<file path="src/rtl/bin_to_bcd_pair_if.sv">
// Handshake/data bundle between the LCD top level and the binary-to-BCD pair
// converter. The master drives the request and the two binary values; the
// slave (the converter) returns both digit sets, the overflow flags and status.
interface bin_to_bcd_pair_if #(
  parameter int IN_WIDTH = 16
);
  logic                iStart;
  logic [IN_WIDTH-1:0] iValue1;
  logic [IN_WIDTH-1:0] iValue2;

  logic [3:0] oThousandsBin1;
  logic [3:0] oHundredsBin1;
  logic [3:0] oTensBin1;
  logic [3:0] oOnesBin1;
  logic [3:0] oThousandsBin2;
  logic [3:0] oHundredsBin2;
  logic [3:0] oTensBin2;
  logic [3:0] oOnesBin2;
  logic       oOverflow1;
  logic       oOverflow2;
  logic       oBusy;
  logic       oDone;

  modport master (
    output iStart, iValue1, iValue2,
    input  oThousandsBin1, oHundredsBin1, oTensBin1, oOnesBin1,
    input  oThousandsBin2, oHundredsBin2, oTensBin2, oOnesBin2,
    input  oOverflow1, oOverflow2, oBusy, oDone
  );

  modport slave (
    input  iStart, iValue1, iValue2,
    output oThousandsBin1, oHundredsBin1, oTensBin1, oOnesBin1,
    output oThousandsBin2, oHundredsBin2, oTensBin2, oOnesBin2,
    output oOverflow1, oOverflow2, oBusy, oDone
  );
endinterface

</file>
<file path="src/rtl/bin_to_bcd_pair.sv">
// Sequential binary-to-BCD converter for two values (Num1, Num2).
// Each value is clamped to 9999, then converted by double dabble one bit per
// clock (14 iterations each). Value 1 is converted first and parked; both digit
// sets are published together on the final edge of the value-2 conversion so
// the display never shows a half-updated pair. A conversion is started by
// iStart or by a periodic refresh tick, and requests outside IDLE are dropped.
module bin_to_bcd_pair #(
  parameter int IN_WIDTH       = 16,
  parameter int REFRESH_CYCLES = 5000000
) (
  input logic             iCLK_50MHZ,
  input logic             iRST_N,
  bin_to_bcd_pair_if.slave bus
);

  // Clamped values never exceed 9999, so 14 bits of binary and four BCD
  // nibbles are always enough.
  localparam int                  BIN_W     = 14;
  localparam logic [3:0]          LAST_ITER = 4'(BIN_W - 1);
  localparam logic [IN_WIDTH-1:0] MAX_VAL   = IN_WIDTH'(9999);

  typedef enum logic [1:0] {
    IDLE  = 2'd0,
    CONV1 = 2'd1,
    CONV2 = 2'd2
  } state_t;

  state_t           state_q;
  logic [BIN_W-1:0] bin_q;      // binary shift register
  logic [15:0]      bcd_q;      // BCD accumulator
  logic [3:0]       iter_q;     // iterations done in the current pass
  logic [15:0]      res1_q;     // finished value-1 digits, waiting for value 2
  logic [BIN_W-1:0] val2_q;     // clamped value 2, latched at start
  logic             ovf1_q;
  logic             ovf2_q;
  logic [31:0]      digits_q;   // {Num1 TH,H,T,O, Num2 TH,H,T,O}
  logic             ovf1_out_q;
  logic             ovf2_out_q;
  logic             busy_q;
  logic             done_q;

  logic             tick;
  logic [15:0]      bcd_adj;
  logic [15:0]      bcd_d;
  logic [BIN_W-1:0] bin_d;

  // Clamp anything above 9999 (at any input width) instead of letting the
  // upper bits wrap into the 14-bit converter.
  function automatic logic [BIN_W-1:0] clamp14(input logic [IN_WIDTH-1:0] v);
    if (v > MAX_VAL) begin
      return BIN_W'(9999);
    end
    return v[BIN_W-1:0];
  endfunction

  // ---------------------------------------------------------------------
  // Periodic refresh tick: free-running counter 0..REFRESH_CYCLES-1,
  // tick high while the count sits on its last value. Zero disables it.
  // ---------------------------------------------------------------------
  generate
    if (REFRESH_CYCLES > 0) begin : g_refresh
      localparam int             CW       = (REFRESH_CYCLES > 1) ? $clog2(REFRESH_CYCLES) : 1;
      localparam logic [CW-1:0]  LAST_CNT = CW'(REFRESH_CYCLES - 1);
      logic [CW-1:0] cnt_q;

      // Refresh counter, wrapping at the period boundary.
      always_ff @(posedge iCLK_50MHZ) begin
        if (!iRST_N) begin
          cnt_q <= '0;
        end else if (cnt_q == LAST_CNT) begin
          cnt_q <= '0;
        end else begin
          cnt_q <= cnt_q + 1'b1;
        end
      end

      assign tick = (cnt_q == LAST_CNT);
    end else begin : g_no_refresh
      assign tick = 1'b0;
    end
  endgenerate

  // ---------------------------------------------------------------------
  // One double-dabble step: add 3 to each nibble >= 5, then shift the
  // {BCD, binary} pair left by one.
  // ---------------------------------------------------------------------
  generate
    for (genvar gi = 0; gi < 4; gi++) begin : g_nibble
      assign bcd_adj[gi*4 +: 4] = (bcd_q[gi*4 +: 4] >= 4'd5) ? (bcd_q[gi*4 +: 4] + 4'd3)
                                                             : bcd_q[gi*4 +: 4];
    end
  endgenerate

  assign bcd_d = {bcd_adj[14:0], bin_q[BIN_W-1]};
  assign bin_d = {bin_q[BIN_W-2:0], 1'b0};

  // Conversion sequencer: IDLE -> CONV1 (value 1) -> CONV2 (value 2) -> IDLE,
  // with all outputs registered here.
  always_ff @(posedge iCLK_50MHZ) begin
    if (!iRST_N) begin
      state_q    <= IDLE;
      bin_q      <= '0;
      bcd_q      <= '0;
      iter_q     <= '0;
      res1_q     <= '0;
      val2_q     <= '0;
      ovf1_q     <= 1'b0;
      ovf2_q     <= 1'b0;
      digits_q   <= '0;
      ovf1_out_q <= 1'b0;
      ovf2_out_q <= 1'b0;
      busy_q     <= 1'b0;
      done_q     <= 1'b0;
    end else begin
      done_q <= 1'b0;
      case (state_q)
        IDLE: begin
          if (bus.iStart | tick) begin
            bin_q   <= clamp14(bus.iValue1);
            val2_q  <= clamp14(bus.iValue2);
            ovf1_q  <= (bus.iValue1 > MAX_VAL);
            ovf2_q  <= (bus.iValue2 > MAX_VAL);
            bcd_q   <= '0;
            iter_q  <= '0;
            busy_q  <= 1'b1;
            state_q <= CONV1;
          end
        end

        CONV1: begin
          if (iter_q == LAST_ITER) begin
            // Park value 1 and start over on value 2.
            res1_q  <= bcd_d;
            bin_q   <= val2_q;
            bcd_q   <= '0;
            iter_q  <= '0;
            state_q <= CONV2;
          end else begin
            bcd_q  <= bcd_d;
            bin_q  <= bin_d;
            iter_q <= iter_q + 4'd1;
          end
        end

        CONV2: begin
          if (iter_q == LAST_ITER) begin
            // Publish both digit sets and both flags on the same edge.
            digits_q   <= {res1_q, bcd_d};
            ovf1_out_q <= ovf1_q;
            ovf2_out_q <= ovf2_q;
            busy_q     <= 1'b0;
            done_q     <= 1'b1;
            bcd_q      <= '0;
            bin_q      <= '0;
            iter_q     <= '0;
            state_q    <= IDLE;
          end else begin
            bcd_q  <= bcd_d;
            bin_q  <= bin_d;
            iter_q <= iter_q + 4'd1;
          end
        end

        default: begin
          state_q <= IDLE;
          busy_q  <= 1'b0;
        end
      endcase
    end
  end

  assign bus.oThousandsBin1 = digits_q[31:28];
  assign bus.oHundredsBin1  = digits_q[27:24];
  assign bus.oTensBin1      = digits_q[23:20];
  assign bus.oOnesBin1      = digits_q[19:16];
  assign bus.oThousandsBin2 = digits_q[15:12];
  assign bus.oHundredsBin2  = digits_q[11:8];
  assign bus.oTensBin2      = digits_q[7:4];
  assign bus.oOnesBin2      = digits_q[3:0];
  assign bus.oOverflow1     = ovf1_out_q;
  assign bus.oOverflow2     = ovf2_out_q;
  assign bus.oBusy          = busy_q;
  assign bus.oDone          = done_q;

endmodule

</file>
<file path="src/flat_wrapper.sv">
// flat-port wrapper written by rule: the top's interface ports become plain ports
module bin_to_bcd_pair_flat 
#(
  parameter int IN_WIDTH       = 16,
  parameter int REFRESH_CYCLES = 5000000
)
  (iCLK_50MHZ, iRST_N, bus_iStart, bus_iValue1, bus_iValue2, bus_oThousandsBin1, bus_oHundredsBin1, bus_oTensBin1, bus_oOnesBin1, bus_oThousandsBin2, bus_oHundredsBin2, bus_oTensBin2, bus_oOnesBin2, bus_oOverflow1, bus_oOverflow2, bus_oBusy, bus_oDone);
  bin_to_bcd_pair_if #(.IN_WIDTH(IN_WIDTH)) bus_i ();
  input logic iCLK_50MHZ;
  input logic iRST_N;
  input wire logic [$bits(bus_i.iStart)-1:0] bus_iStart;
  input wire logic [$bits(bus_i.iValue1)-1:0] bus_iValue1;
  input wire logic [$bits(bus_i.iValue2)-1:0] bus_iValue2;
  output wire logic [$bits(bus_i.oThousandsBin1)-1:0] bus_oThousandsBin1;
  output wire logic [$bits(bus_i.oHundredsBin1)-1:0] bus_oHundredsBin1;
  output wire logic [$bits(bus_i.oTensBin1)-1:0] bus_oTensBin1;
  output wire logic [$bits(bus_i.oOnesBin1)-1:0] bus_oOnesBin1;
  output wire logic [$bits(bus_i.oThousandsBin2)-1:0] bus_oThousandsBin2;
  output wire logic [$bits(bus_i.oHundredsBin2)-1:0] bus_oHundredsBin2;
  output wire logic [$bits(bus_i.oTensBin2)-1:0] bus_oTensBin2;
  output wire logic [$bits(bus_i.oOnesBin2)-1:0] bus_oOnesBin2;
  output wire logic [$bits(bus_i.oOverflow1)-1:0] bus_oOverflow1;
  output wire logic [$bits(bus_i.oOverflow2)-1:0] bus_oOverflow2;
  output wire logic [$bits(bus_i.oBusy)-1:0] bus_oBusy;
  output wire logic [$bits(bus_i.oDone)-1:0] bus_oDone;
  assign bus_i.iStart = bus_iStart;
  assign bus_i.iValue1 = bus_iValue1;
  assign bus_i.iValue2 = bus_iValue2;
  assign bus_oThousandsBin1 = bus_i.oThousandsBin1;
  assign bus_oHundredsBin1 = bus_i.oHundredsBin1;
  assign bus_oTensBin1 = bus_i.oTensBin1;
  assign bus_oOnesBin1 = bus_i.oOnesBin1;
  assign bus_oThousandsBin2 = bus_i.oThousandsBin2;
  assign bus_oHundredsBin2 = bus_i.oHundredsBin2;
  assign bus_oTensBin2 = bus_i.oTensBin2;
  assign bus_oOnesBin2 = bus_i.oOnesBin2;
  assign bus_oOverflow1 = bus_i.oOverflow1;
  assign bus_oOverflow2 = bus_i.oOverflow2;
  assign bus_oBusy = bus_i.oBusy;
  assign bus_oDone = bus_i.oDone;
  bin_to_bcd_pair #(.IN_WIDTH(IN_WIDTH), .REFRESH_CYCLES(REFRESH_CYCLES)) u_core (.iCLK_50MHZ(iCLK_50MHZ), .iRST_N(iRST_N), .bus(bus_i));
endmodule
</file>
<file path="config.mk">
export PLATFORM = ihp-sg13g2
export DESIGN_NAME = bin_to_bcd_pair_flat
export DESIGN_NICKNAME = d
export VERILOG_FILES = /design/src/rtl/bin_to_bcd_pair_if.sv /design/src/rtl/bin_to_bcd_pair.sv /design/src/flat_wrapper.sv
export SDC_FILE = /design/constraint.sdc
export NUM_CORES = 1
export LEC_CHECK = 0
export BUFFER_PORTS_ARGS = -buffer_cell sg13g2_buf_2
export CAP_MARGIN = 20
export CELL_PAD_IN_SITES_DETAIL_PLACEMENT = 0
export CELL_PAD_IN_SITES_GLOBAL_PLACEMENT = 1
export CORE_ASPECT_RATIO = 1.75
export CORE_MARGIN = 20
export CORE_UTILIZATION = 35
export CTS_BUF_LIST = sg13g2_buf_8 sg13g2_buf_16
export CTS_CLUSTER_DIAMETER = 60
export DETAILED_ROUTE_END_ITERATION = 10
export GPL_TIMING_DRIVEN = 0
export PLACE_DENSITY = 0.6
export SLEW_MARGIN = 40
export SYNTH_ARGS = -nofsm -noshare
export SYNTH_HDL_FRONTEND = slang
export SYNTH_SLANG_ARGS = --single-unit
</file>
<file path="constraint.sdc">
create_clock -name iCLK_50MHZ -period 1.9 [get_ports iCLK_50MHZ]
set_input_delay 0.285 -clock iCLK_50MHZ [delete_from_list [all_inputs] [get_ports iCLK_50MHZ]]
set_output_delay 0.285 -clock iCLK_50MHZ [all_outputs]
set_load 0.1 [all_outputs]
</file>
<file path="ihp-sg13g2_excerpts/config.mk">
# From ihp-sg13g2/config.mk (excerpt)
# A value set with ?= is a default, which the design's own settings replace.
export DONT_USE_CELLS += \
sg13g2_lgcp_1 \
sg13g2_sighold \
sg13g2_slgcp_1 \
sg13g2_dfrbp_2
export IO_PLACER_V ?= Metal2
export IO_PLACER_H ?= Metal3
export CORE_MARGIN ?= 17.5
export PLACE_DENSITY ?= 0.65
export MIN_ROUTING_LAYER    ?= Metal2
export MAX_ROUTING_LAYER    ?= Metal5
</file>
<file path="ihp-sg13g2_excerpts/tech.lef">
# From ihp-sg13g2/lef/sg13g2_tech.lef (excerpt)
LAYER Metal1
  TYPE ROUTING ;
  DIRECTION HORIZONTAL ;
  PITCH 0.42 ;
  WIDTH 0.16 ;
END Metal1
LAYER Metal2
  TYPE ROUTING ;
  DIRECTION VERTICAL ;
  PITCH 0.48 ;
  WIDTH 0.20 ;
END Metal2
LAYER Metal3
  TYPE ROUTING ;
  DIRECTION HORIZONTAL ;
  PITCH 0.42 ;
  WIDTH 0.20 ;
END Metal3
LAYER Metal4
  TYPE ROUTING ;
  DIRECTION VERTICAL ;
  PITCH 0.48 ;
  WIDTH 0.20 ;
END Metal4
LAYER Metal5
  TYPE ROUTING ;
  DIRECTION HORIZONTAL ;
  PITCH 0.42 ;
  WIDTH 0.20 ;
END Metal5
# From ihp-sg13g2/lef/sg13g2_stdcell.lef (excerpt)
SITE CoreSite
  CLASS CORE ;
  SIZE 0.48 BY 3.78 ;
END CoreSite
</file>
<file path="ihp-sg13g2_excerpts/setRC.tcl">
# From ihp-sg13g2/setRC.tcl (excerpt)
# Resistance in kohm and capacitance in pF, per um of wire. Final timing uses extracted values instead.
set_layer_rc -layer Metal2 -resistance 2.53519E-03 -capacitance 1.69121E-04
set_layer_rc -layer Metal3 -resistance 1.54329E-03 -capacitance 1.82832E-04
set_layer_rc -layer Metal4 -resistance 6.31424E-04 -capacitance 1.66454E-04
set_layer_rc -layer Metal5 -resistance 6.84051E-04 -capacitance 8.57431E-05
set_wire_rc -signal -resistance 2.07259E-03 -capacitance 1.73072E-04
set_wire_rc -clock -resistance 2.48603E-03 -capacitance 1.44812E-04
</file>
<file path="ihp-sg13g2_excerpts/cells.lib">
/* Parts of the Liberty data used for synthesis and timing (excerpt, values as in the source). It
   holds, for a selection of cell families, the type with the most instances after synthesis. Some
   cells of the worst setup path after synthesis are included. Delay tables are given for some arcs
   of that path. Of an arc's conditions, only those that set its delay on the path are kept. Other
   cells, attributes and tables are omitted. */
/* ihp-sg13g2/lib/sg13g2_stdcell_typ_1p20V_25C.lib */
library (sg13g2_stdcell_typ_1p20V_25C) {
  delay_model : table_lookup;
  capacitive_load_unit (1,pf);
  leakage_power_unit : "1pW";
  time_unit : "1ns";
  voltage_unit : "1V";
  nom_temperature : 25;
  nom_voltage : 1.2;
  operating_conditions (sg13g2_stdcell_typ_1p20V_25C) {
    process : 1;
    temperature : 25;
    voltage : 1.2;
  }
  lu_table_template (TIMING_DELAY_7x7ds1) {
    variable_1 : input_net_transition;
    variable_2 : total_output_net_capacitance;
  }
  cell (sg13g2_a21o_1) {
    area : 12.7008;
    pin (X) {
      direction : "output";
      function : "((A1*A2)+B1)";
      max_capacitance : 0.3;
      timing () {
        related_pin : "A2";
        timing_sense : positive_unate;
        timing_type : combinational;
        when : "!B1";
        cell_fall (TIMING_DELAY_7x7ds1) {
          index_1 ("0.0186, 0.0966, 0.174, 0.3294, 0.6408, 1.263, 2.5074");
          index_2 ("0.001, 0.0234, 0.039, 0.0648, 0.108, 0.18, 0.3");
          values ( \
            "0.100553, 0.165033, 0.201213, 0.259171, 0.355489, 0.515701, 0.782203", \
            "0.131804, 0.196942, 0.23306, 0.291116, 0.387456, 0.548023, 0.814058", \
            "0.153553, 0.220067, 0.256482, 0.31468, 0.411171, 0.57123, 0.837844", \
            "0.18601, 0.25557, 0.292401, 0.350942, 0.447564, 0.607951, 0.87445", \
            "0.229472, 0.306266, 0.343796, 0.40263, 0.499519, 0.660145, 0.926723", \
            "0.282862, 0.371853, 0.412092, 0.472445, 0.56862, 0.728643, 0.996356", \
            "0.351107, 0.459021, 0.503041, 0.567354, 0.664991, 0.826321, 1.09324" \
          );
        }
      }
    }
    pin (A1) {
      direction : "input";
      capacitance : 0.00271758;
      rise_capacitance : 0.00270998;
      fall_capacitance : 0.00272519;
    }
    pin (A2) {
      direction : "input";
      capacitance : 0.00280734;
      rise_capacitance : 0.00285139;
      fall_capacitance : 0.00276328;
    }
    pin (B1) {
      direction : "input";
      capacitance : 0.00263163;
      rise_capacitance : 0.00269596;
      fall_capacitance : 0.00256731;
    }
  }
  cell (sg13g2_a21oi_1) {
    area : 9.072;
    cell_leakage_power : 114.477;
    pin (Y) {
      direction : "output";
      function : "!((A1*A2)+B1)";
      max_capacitance : 0.3;
    }
    pin (A1) {
      direction : "input";
      capacitance : 0.00301392;
      rise_capacitance : 0.00298592;
      fall_capacitance : 0.00304192;
    }
    pin (A2) {
      direction : "input";
      capacitance : 0.00304949;
      rise_capacitance : 0.00309582;
      fall_capacitance : 0.00300316;
    }
    pin (B1) {
      direction : "input";
      capacitance : 0.00287829;
      rise_capacitance : 0.0029488;
      fall_capacitance : 0.00280779;
    }
  }
  cell (sg13g2_dfrbpq_1) {
    area : 48.9888;
    cell_leakage_power : 510.516;
    pin (Q) {
      direction : "output";
      function : "IQ";
      max_capacitance : 0.3;
      timing () {
        related_pin : "CLK";
        timing_sense : non_unate;
        timing_type : rising_edge;
        cell_rise (TIMING_DELAY_7x7ds1) {
          index_1 ("0.0186, 0.0966, 0.174, 0.3294, 0.6408, 1.263, 2.5074");
          index_2 ("0.001, 0.0234, 0.039, 0.0648, 0.108, 0.18, 0.3");
          values ( \
            "0.156312, 0.221556, 0.264872, 0.336742, 0.456284, 0.655461, 0.98727", \
            "0.193883, 0.259702, 0.303134, 0.374646, 0.494267, 0.693571, 1.02603", \
            "0.219552, 0.28525, 0.328671, 0.400172, 0.519756, 0.718981, 1.05283", \
            "0.258003, 0.323679, 0.367198, 0.438686, 0.558207, 0.75734, 1.0894", \
            "0.313349, 0.378983, 0.422406, 0.494019, 0.613563, 0.812697, 1.14462", \
            "0.389671, 0.455303, 0.498808, 0.570266, 0.689911, 0.889149, 1.22102", \
            "0.492522, 0.55849, 0.601935, 0.673454, 0.793027, 0.992345, 1.32417" \
          );
        }
      }
    }
    pin (CLK) {
      direction : "input";
      capacitance : 0.00276968;
      rise_capacitance : 0.00296935;
      fall_capacitance : 0.00253673;
    }
    pin (D) {
      direction : "input";
      capacitance : 0.00141962;
      rise_capacitance : 0.00140953;
      fall_capacitance : 0.00142972;
    }
    pin (RESET_B) {
      direction : "input";
      capacitance : 0.00508666;
      rise_capacitance : 0.00509659;
      fall_capacitance : 0.00507838;
    }
    ff (IQ,IQN) {
      clear : "RESET_B'";
      clocked_on : "CLK";
      next_state : "D";
    }
  }
  cell (sg13g2_nand2_1) {
    area : 7.2576;
    cell_leakage_power : 81.2456;
    pin (Y) {
      direction : "output";
      function : "!(A*B)";
      max_capacitance : 0.3;
    }
    pin (A) {
      direction : "input";
      capacitance : 0.00288593;
      rise_capacitance : 0.00292764;
      fall_capacitance : 0.00284422;
    }
    pin (B) {
      direction : "input";
      capacitance : 0.00297812;
      rise_capacitance : 0.00309603;
      fall_capacitance : 0.0028602;
    }
  }
  cell (sg13g2_nor2_1) {
    area : 7.2576;
    cell_leakage_power : 82.9235;
    pin (Y) {
      direction : "output";
      function : "!(A+B)";
      max_capacitance : 0.3;
    }
    pin (A) {
      direction : "input";
      capacitance : 0.00304068;
      rise_capacitance : 0.00301218;
      fall_capacitance : 0.00306918;
    }
    pin (B) {
      direction : "input";
      capacitance : 0.00291906;
      rise_capacitance : 0.00299277;
      fall_capacitance : 0.00284534;
    }
  }
  cell (sg13g2_o21ai_1) {
    area : 9.072;
    cell_leakage_power : 126.64;
    pin (Y) {
      direction : "output";
      function : "!((A1+A2)*B1)";
      max_capacitance : 0.3;
    }
    pin (A1) {
      direction : "input";
      capacitance : 0.00337155;
      rise_capacitance : 0.00346418;
      fall_capacitance : 0.00327892;
    }
    pin (A2) {
      direction : "input";
      capacitance : 0.0033406;
      rise_capacitance : 0.00352754;
      fall_capacitance : 0.00315366;
    }
    pin (B1) {
      direction : "input";
      capacitance : 0.00320963;
      rise_capacitance : 0.00329962;
      fall_capacitance : 0.00311964;
    }
  }
}
</file>
**Word-level counts from Yosys, hierarchy flattened**

Cells that the tools add are included.

- Register bits after elaboration: 127
- Input bits: 35
- Word-level logic and storage cells: 83
- Output and inout bits: 36

- Eq/ne operators: 7
- Order comparisons: 6
- Add/sub/neg operators: 6
- Reduce and logical (&&, ||, !) cells: 13
- Bitwise operators: 3
- Multiplexer cells: 34

Operators with widths:

| operator | number |
|---|---|
| 14-bit 2-to-1 mux | 7 |
| 14-bit case mux with 3 select lines | 1 |
| 16-bit by 14-bit greater-than comparator with 1-bit output (second input constant) | 2 |
| 16-bit 2-to-1 mux | 2 |
| 16-bit case mux with 2 select lines | 1 |
| 23-bit by 1-bit adder with 23-bit output (second input constant) | 1 |
| 23-bit equality test (second input constant) | 1 |
| 4-bit 2-to-1 mux | 5 |
| 4-bit by 3-bit greater-or-equal comparator with 1-bit output (second input constant) | 4 |
| 4-bit by 2-bit adder with 4-bit output (second input constant) | 3 |
| 2-bit AND reduction | 6 |
| 1-bit 2-to-1 mux | 11 |
| 4-bit case mux with 2 select lines | 1 |
| 2-bit 2-to-1 mux | 3 |
| 2-bit by 1-bit inequality test with 1-bit output (second input constant) | 3 |
| 2-bit case mux with 3 select lines | 1 |
| 3-bit AND reduction | 2 |
| 4-bit by 1-bit adder with 4-bit output (second input constant) | 1 |
| 4-bit equality test (second input constant) | 1 |
| 2-bit OR reduction | 2 |
| 3-bit by 2-bit adder with 3-bit output (second input constant) | 1 |
| 3-bit 2-to-1 mux | 1 |
| 1-bit case mux with 3 select lines | 1 |
| 3-bit nonzero test | 1 |
| other kinds (6) | 7 |

**Longest topological paths before layout**

- Depth in word-level cells: 8
- Depth in mapped cells: 11
- Depth with buffers taken out: 6

**Worst setup path after synthesis**

No wires, ideal clock.

- Path type: reg-to-reg
- Start: register u_core.g_refresh.cnt_q[0]
- End: register u_core.bin_q[13]
- Required time: 1.762 ns
- Setup slack: 0.524 ns
- Arrival time: 1.237 ns
- Cell stages (with the launch flop): 11
- Clock period less this slack: 1.376 ns
- Path buffers: 5
- Setup time: 0.138 ns
- Cells stage by stage: dfrbpq_1 > and4_1 > buf_8 > and2_1 > buf_2 > nand4_1 > buf_4 > a21o_1 > buf_4 > buf_4 > a221oi_1

- Cells in the longest elaborated chain, start to end: 4

RTL lines:

| what | line | RTL |
|---|---|---|
| from (decl) | bin_to_bcd_pair.sv:64 | `logic [CW-1:0] cnt_q;` |
| from (signal assigned) | bin_to_bcd_pair.sv:73 | `cnt_q <= cnt_q + 1'b1;` |
| 23-bit equality test | bin_to_bcd_pair.sv:77 | `assign tick = (cnt_q == LAST_CNT);` |
| 1-bit OR | bin_to_bcd_pair.sv:118 | `if (bus.iStart \| tick) begin` |
| 2-bit by 1-bit inequality test with 1-bit output (no line) | n/a |  |
| 2-bit AND reduction (no line) | n/a |  |
| to (signal assigned) | bin_to_bcd_pair.sv:119 | `bin_q <= clamp14(bus.iValue1);` |
| to (signal assigned) | bin_to_bcd_pair.sv:134 | `bin_q <= val2_q;` |
| to (signal assigned) | bin_to_bcd_pair.sv:140 | `bin_q <= bin_d;` |
| to (decl) | bin_to_bcd_pair.sv:29 | `logic [BIN_W-1:0] bin_q;` |

Every way passes these cells.
A chain may end at the register's enable or synchronous reset.

**Final worst setup path**

- Start: register u_core.g_refresh.cnt_q[1]
- End: register u_core.bcd_q[10]

- Cells in the longest elaborated chain, start to end: 4

RTL lines:

| what | line | RTL |
|---|---|---|
| 23-bit equality test | bin_to_bcd_pair.sv:77 |  |
| 1-bit OR | bin_to_bcd_pair.sv:118 |  |
| 2-bit by 1-bit inequality test with 1-bit output (no line) | n/a |  |
| 2-bit AND reduction (no line) | n/a |  |
| to (signal assigned) | bin_to_bcd_pair.sv:123 | `bcd_q <= '0;` |
| to (signal assigned) | bin_to_bcd_pair.sv:135 | `bcd_q <= '0;` |
| to (signal assigned) | bin_to_bcd_pair.sv:139 | `bcd_q <= bcd_d;` |
| to (decl) | bin_to_bcd_pair.sv:30 | `logic [15:0] bcd_q;` |

Every way passes these cells.

**Use of the excerpt's cells after synthesis**

Instances and area:

| library cell | number | area of all instances (um^2) |
|---|---|---|
| dfrbpq_1 | 127 | 6221.6 |
| nor2_1 | 116 | 841.9 |
| a21oi_1 | 80 | 725.8 |
| nand2_1 | 63 | 457.2 |
| o21ai_1 | 51 | 462.7 |
| a21o_1 | 8 | 101.6 |
| types not in the excerpt (26) | 260 | 2728.5 |
| total | 705 | 11539.2 |

**Worst setup path after synthesis, arc by arc**

No wires, ideal clock.

- Path type: reg-to-reg
- Clock arrival at the launching flip-flop: 0.0000 ns

Arcs:

| library cell | pins | edges | slew at the input (ns) | fanout | load (pF) | cell delay (ns) | arrival at the output (ns) |
|---|---|---|---|---|---|---|---|
| dfrbpq_1 | CLK to Q | rise to rise | 0.0000 | 5 | 0.0169 | 0.1935 | 0.1935 |
| and4_1 | D to X | rise to rise | 0.0781 | 1 | 0.0087 | 0.1896 | 0.3831 |
| buf_8 | A to X | rise to rise | 0.0608 | 4 | 0.0133 | 0.0812 | 0.4643 |
| and2_1 | A to X | rise to rise | 0.0223 | 1 | 0.0027 | 0.0729 | 0.5372 |
| buf_2 | A to X | rise to rise | 0.0256 | 4 | 0.0140 | 0.0794 | 0.6166 |
| nand4_1 | A to Y | rise to fall | 0.0405 | 1 | 0.0036 | 0.0851 | 0.7016 |
| buf_4 | A to X | fall to fall | 0.0874 | 8 | 0.0289 | 0.1150 | 0.8167 |
| a21o_1 | A2 to X | fall to fall | 0.0386 | 1 | 0.0036 | 0.1159 | 0.9326 |
| buf_4 | A to X | fall to fall | 0.0296 | 9 | 0.0268 | 0.0857 | 1.0183 |
| buf_4 | A to X | fall to fall | 0.0355 | 10 | 0.0287 | 0.0898 | 1.1081 |
| a221oi_1 | A2 to Y | fall to rise | 0.0370 | 1 | 0.0014 | 0.1294 | 1.2375 |

- Arrival time: 1.2375 ns
- Required time: 1.7618 ns
- Setup slack: 0.5243 ns

==> results.json <==
{
  "cp-end-kind": "register",
  "hpwl_um": 19900,
  "cts.sinks": 127,
  "violations": "max-fanout violations",
  "synth_cell_types": 32,
  "cp-startpoint": "u_core.g_refresh.cnt_q[1]$_SDFF_PP0_",
  "grt_pass1_vias": 5744,
  "critPathArrivalTime_ns": 1.96,
  "drv_slew": 0,
  "fp-row-count": 62,
  "grt-ovfl-total": 0,
  "route.detailed.wl_per_inst_um": 25.3,
  "clock_latency_ns": 0.37,
  "final_hold_viol_count": 0,
  "yosysTopAreaCellShare_pct": 53.9,
  "synth-seq-cells": 127,
  "place_congestion": 0.523,
  "fillCellCount": 2014,
  "ioPinCount": 71,
  "rsz0062_at_grt": "false",
  "multi_input_area_um2": 4700,
  "numCtsBuffers": 49,
  "p_leak_nw": 1130,
  "slew_headroom_pct": 83.7,
  "hp-class": "in -> reg",
  "worstPathRequired_ns": 2.14,
  "die_y_um": 280,
  "hold_start": "bus_iValue2[4]",
  "fin_crit_sh_pct": 90.8,
  "final_core_util_pct": 46.6,
  "grt_antenna_before_repair": 0,
  "cts_tree": "done",
  "synth_warnings": 1,
  "syn-instance-count": 705,
  "setup_violations": 0,
  "grt_max_degree": 17,
  "core-area_um2": 32100,
  "layout-drive-gt1-share_pct": 14.6,
  "netlist_top_cells_area": "dfrbpq_1 (54%), nor2_1 (7.3%), a21oi_1 (6.3%)",
  "dr.pass1.iters": 4,
  "nWellTaps": 0,
  "grt_usage_pct": 7.11,
  "synth_sequential_area_ratio_pct": 53.9,
  "netlist_area_um2": 11500,
  "synth_ff_type": "dfrbpq_1",
  "postSynthAreaPerCell_um2": 16.4,
  "outcome": "finished, violations left",
  "layout.nets": 1031,
  "start_util_pct": 36.0,
  "die_x_um": 177,
  "grt_pass1_wl_um": 38800,
  "crit_type": "reg -> reg",
  "drv_fanout": 1,
  "tightest_slew_ns": 0.410,
  "area_delta_synth_final_pct": 29.5,
  "fin_skew_ns": 0.00360,
  "die-area_um2": 49700,
  "routed_wl_um": 25200,
  "ant_nets": 0,
  "period_minus_slack_ns": 1.72,
  "antenna_cells": 0,
  "critPathLaunchType": "register",
  "cts_root_buf": "buf_8",
  "hold_slack_ns": 0.110,
  "peakVddDrop_uv": 9240,
  "drc": 0,
  "yosysTopAreaCell": "dfrbpq_1",
  "vias": 5440,
  "yosysMostFrequentCell": "dfrbpq_1",
  "register_area_um2": 6220,
  "h-tree-depth": 5,
  "ys_top_cells_by_count": "dfrbpq_1 (127), nor2_1 (116), a21oi_1 (80)",
  "maxCapViolCount": 0,
  "clk_pin_slew_ns": 0.02,
  "reg2reg_from": "u_core.g_refresh.cnt_q[1]$_SDFF_PP0_",
  "clk_path_buf_depth": 3,
  "cts_hold_repair.buffers": 0,
  "power_per_cell_area_nw_per_um2": 500,
  "vias_per_cell": 5.47,
  "max_freq_mhz": 580,
  "numPortBuffers": 69,
  "drt_iter0_drc": 275,
  "cp_max_fo": 8
}
-- sequential cells by signal, indices dropped and copies added, names as in the netlist --
name                    cells
u_core.state_q              2
u_core.iter_q               4
u_core.bus.oOverflow2       1
u_core.bus.oDone            1
u_core.bin_q               14
u_core.digits_q            32
u_core.bus.oOverflow1       1
u_core.g_refresh.cnt_q     23
u_core.res1_q              16
u_core.ovf2_q               1
u_core.bcd_q               16
u_core.bus.oBusy            1
u_core.ovf1_q               1
u_core.val2_q              14
-- kinds of logic after synthesis --
| family | after synthesis | synth area share, % |
|---|---|---|
| AO/OA/AOI/OAI | 161 | 13.6 |
| XOR/XNOR | 28 | 3.52 |
| buffers and inverters | 72 | 5.28 |
| flip-flops | 127 | 53.9 |
| multiplexers | 10 | 1.57 |
| other | 1 | 0.0629 |
| AND/OR/NAND/NOR | 306 | 22.0 |
-- stage by stage --
step | power [mW] | instance area (um^2) | TNS, ns | std cells | worst slack, ns
final | 7.47 | 14900 | 0 | 995 | 0.175
after detailed placement | 4.01 | 13300 | -0.565 | 937 | -0.0831
after CTS | 7.52 | 14900 | 0 | 988 | 0.0205
after floorplan | 3.91 | 12500 | 0 | 831 | 0.524
after global routing | 7.71 | 14900 | 0 | 995 | 0.00322
after global placement | 3.99 | 13100 | 0 | 900 | 0.222
-- metal layers --
metal   global-route usage (%)  up-vias  routed length (um)
Metal1                       -     2946                   -
Metal2                    19.8     2428               15000
Metal3                    9.69       66                9680
Metal4                   0.146        0                 449
Metal5                       0        -                   0
-- power by group --
| group | internal, mW | switching (mW) |
|---|---|---|
| sequential | 3.69 | 0.0262 |
| combinational | 0.109 | 0.171 |
| clock | 2.49 | 0.989 |
-- layout make-up --
class / count / area share [%]
sequential: 127 / 41.6
multi-input combinational: 505 / 31.5
clock buffer: 49 / 10.1
timing repair buffer: 114 / 6.54
tie: 127 / 6.17
buffer: 53 / 3.37
inverter: 19 / 0.716
clock inverter: 1 / 0.0364
-- final timing paths --
check                                                        end  slack, ns  depth (start not counted)
worst max-delay path               u_core.bcd_q[10]$_SDFFE_PN0P_       0.18                         13
worst min-delay path               u_core.val2_q[4]$_SDFFE_PN0P_       0.11                          3
worst max register to register     u_core.bcd_q[10]$_SDFFE_PN0P_       0.18                         13
worst min register to register  u_core.digits_q[20]$_SDFFE_PN0P_       0.29                          2
-- worst max-delay path, stage by stage, from the launching register on --
cell      delay, ns
dfrbpq_1       0.21
and4_1         0.21
buf_8          0.09
and2_1         0.08
buf_2          0.09
nand4_1        0.10
buf_4          0.14
a21o_1         0.13
buf_4          0.08
buf_2          0.12
buf_4          0.11
buf_2          0.12
nand3_1        0.07
o21ai_1        0.05
-- placed cells by master, fill, tap and decap left out, types with 4 or more instances in the layout --
cell      count
mux2_1       10
inv_1        18
buf_4         4
tiehi       127
nor2_1      115
nand2_1      63
dfrbpq_1    127
and2_1       20
buf_2        79
buf_16       16
nand3_1      30
nand4_1       4
o21ai_1      51
buf_1        78
nor3_1       20
and3_1       10
a22oi_1      10
a21oi_1      80
a21o_1        8
or2_1         6
nand2b_1     13
and4_1        4
buf_8        39
a221oi_1     10
nor2b_1      12
xnor2_1      12
xor2_1       16
-- timing repair --
item                                    in CTS  in global routing
setup buffers                                1                  7
gates resized for setup                      0                  7
pin swaps                                    1                  4
endpoints found under the setup margin       8                 45
No activity file was read; power rests on OpenSTA's default activity.
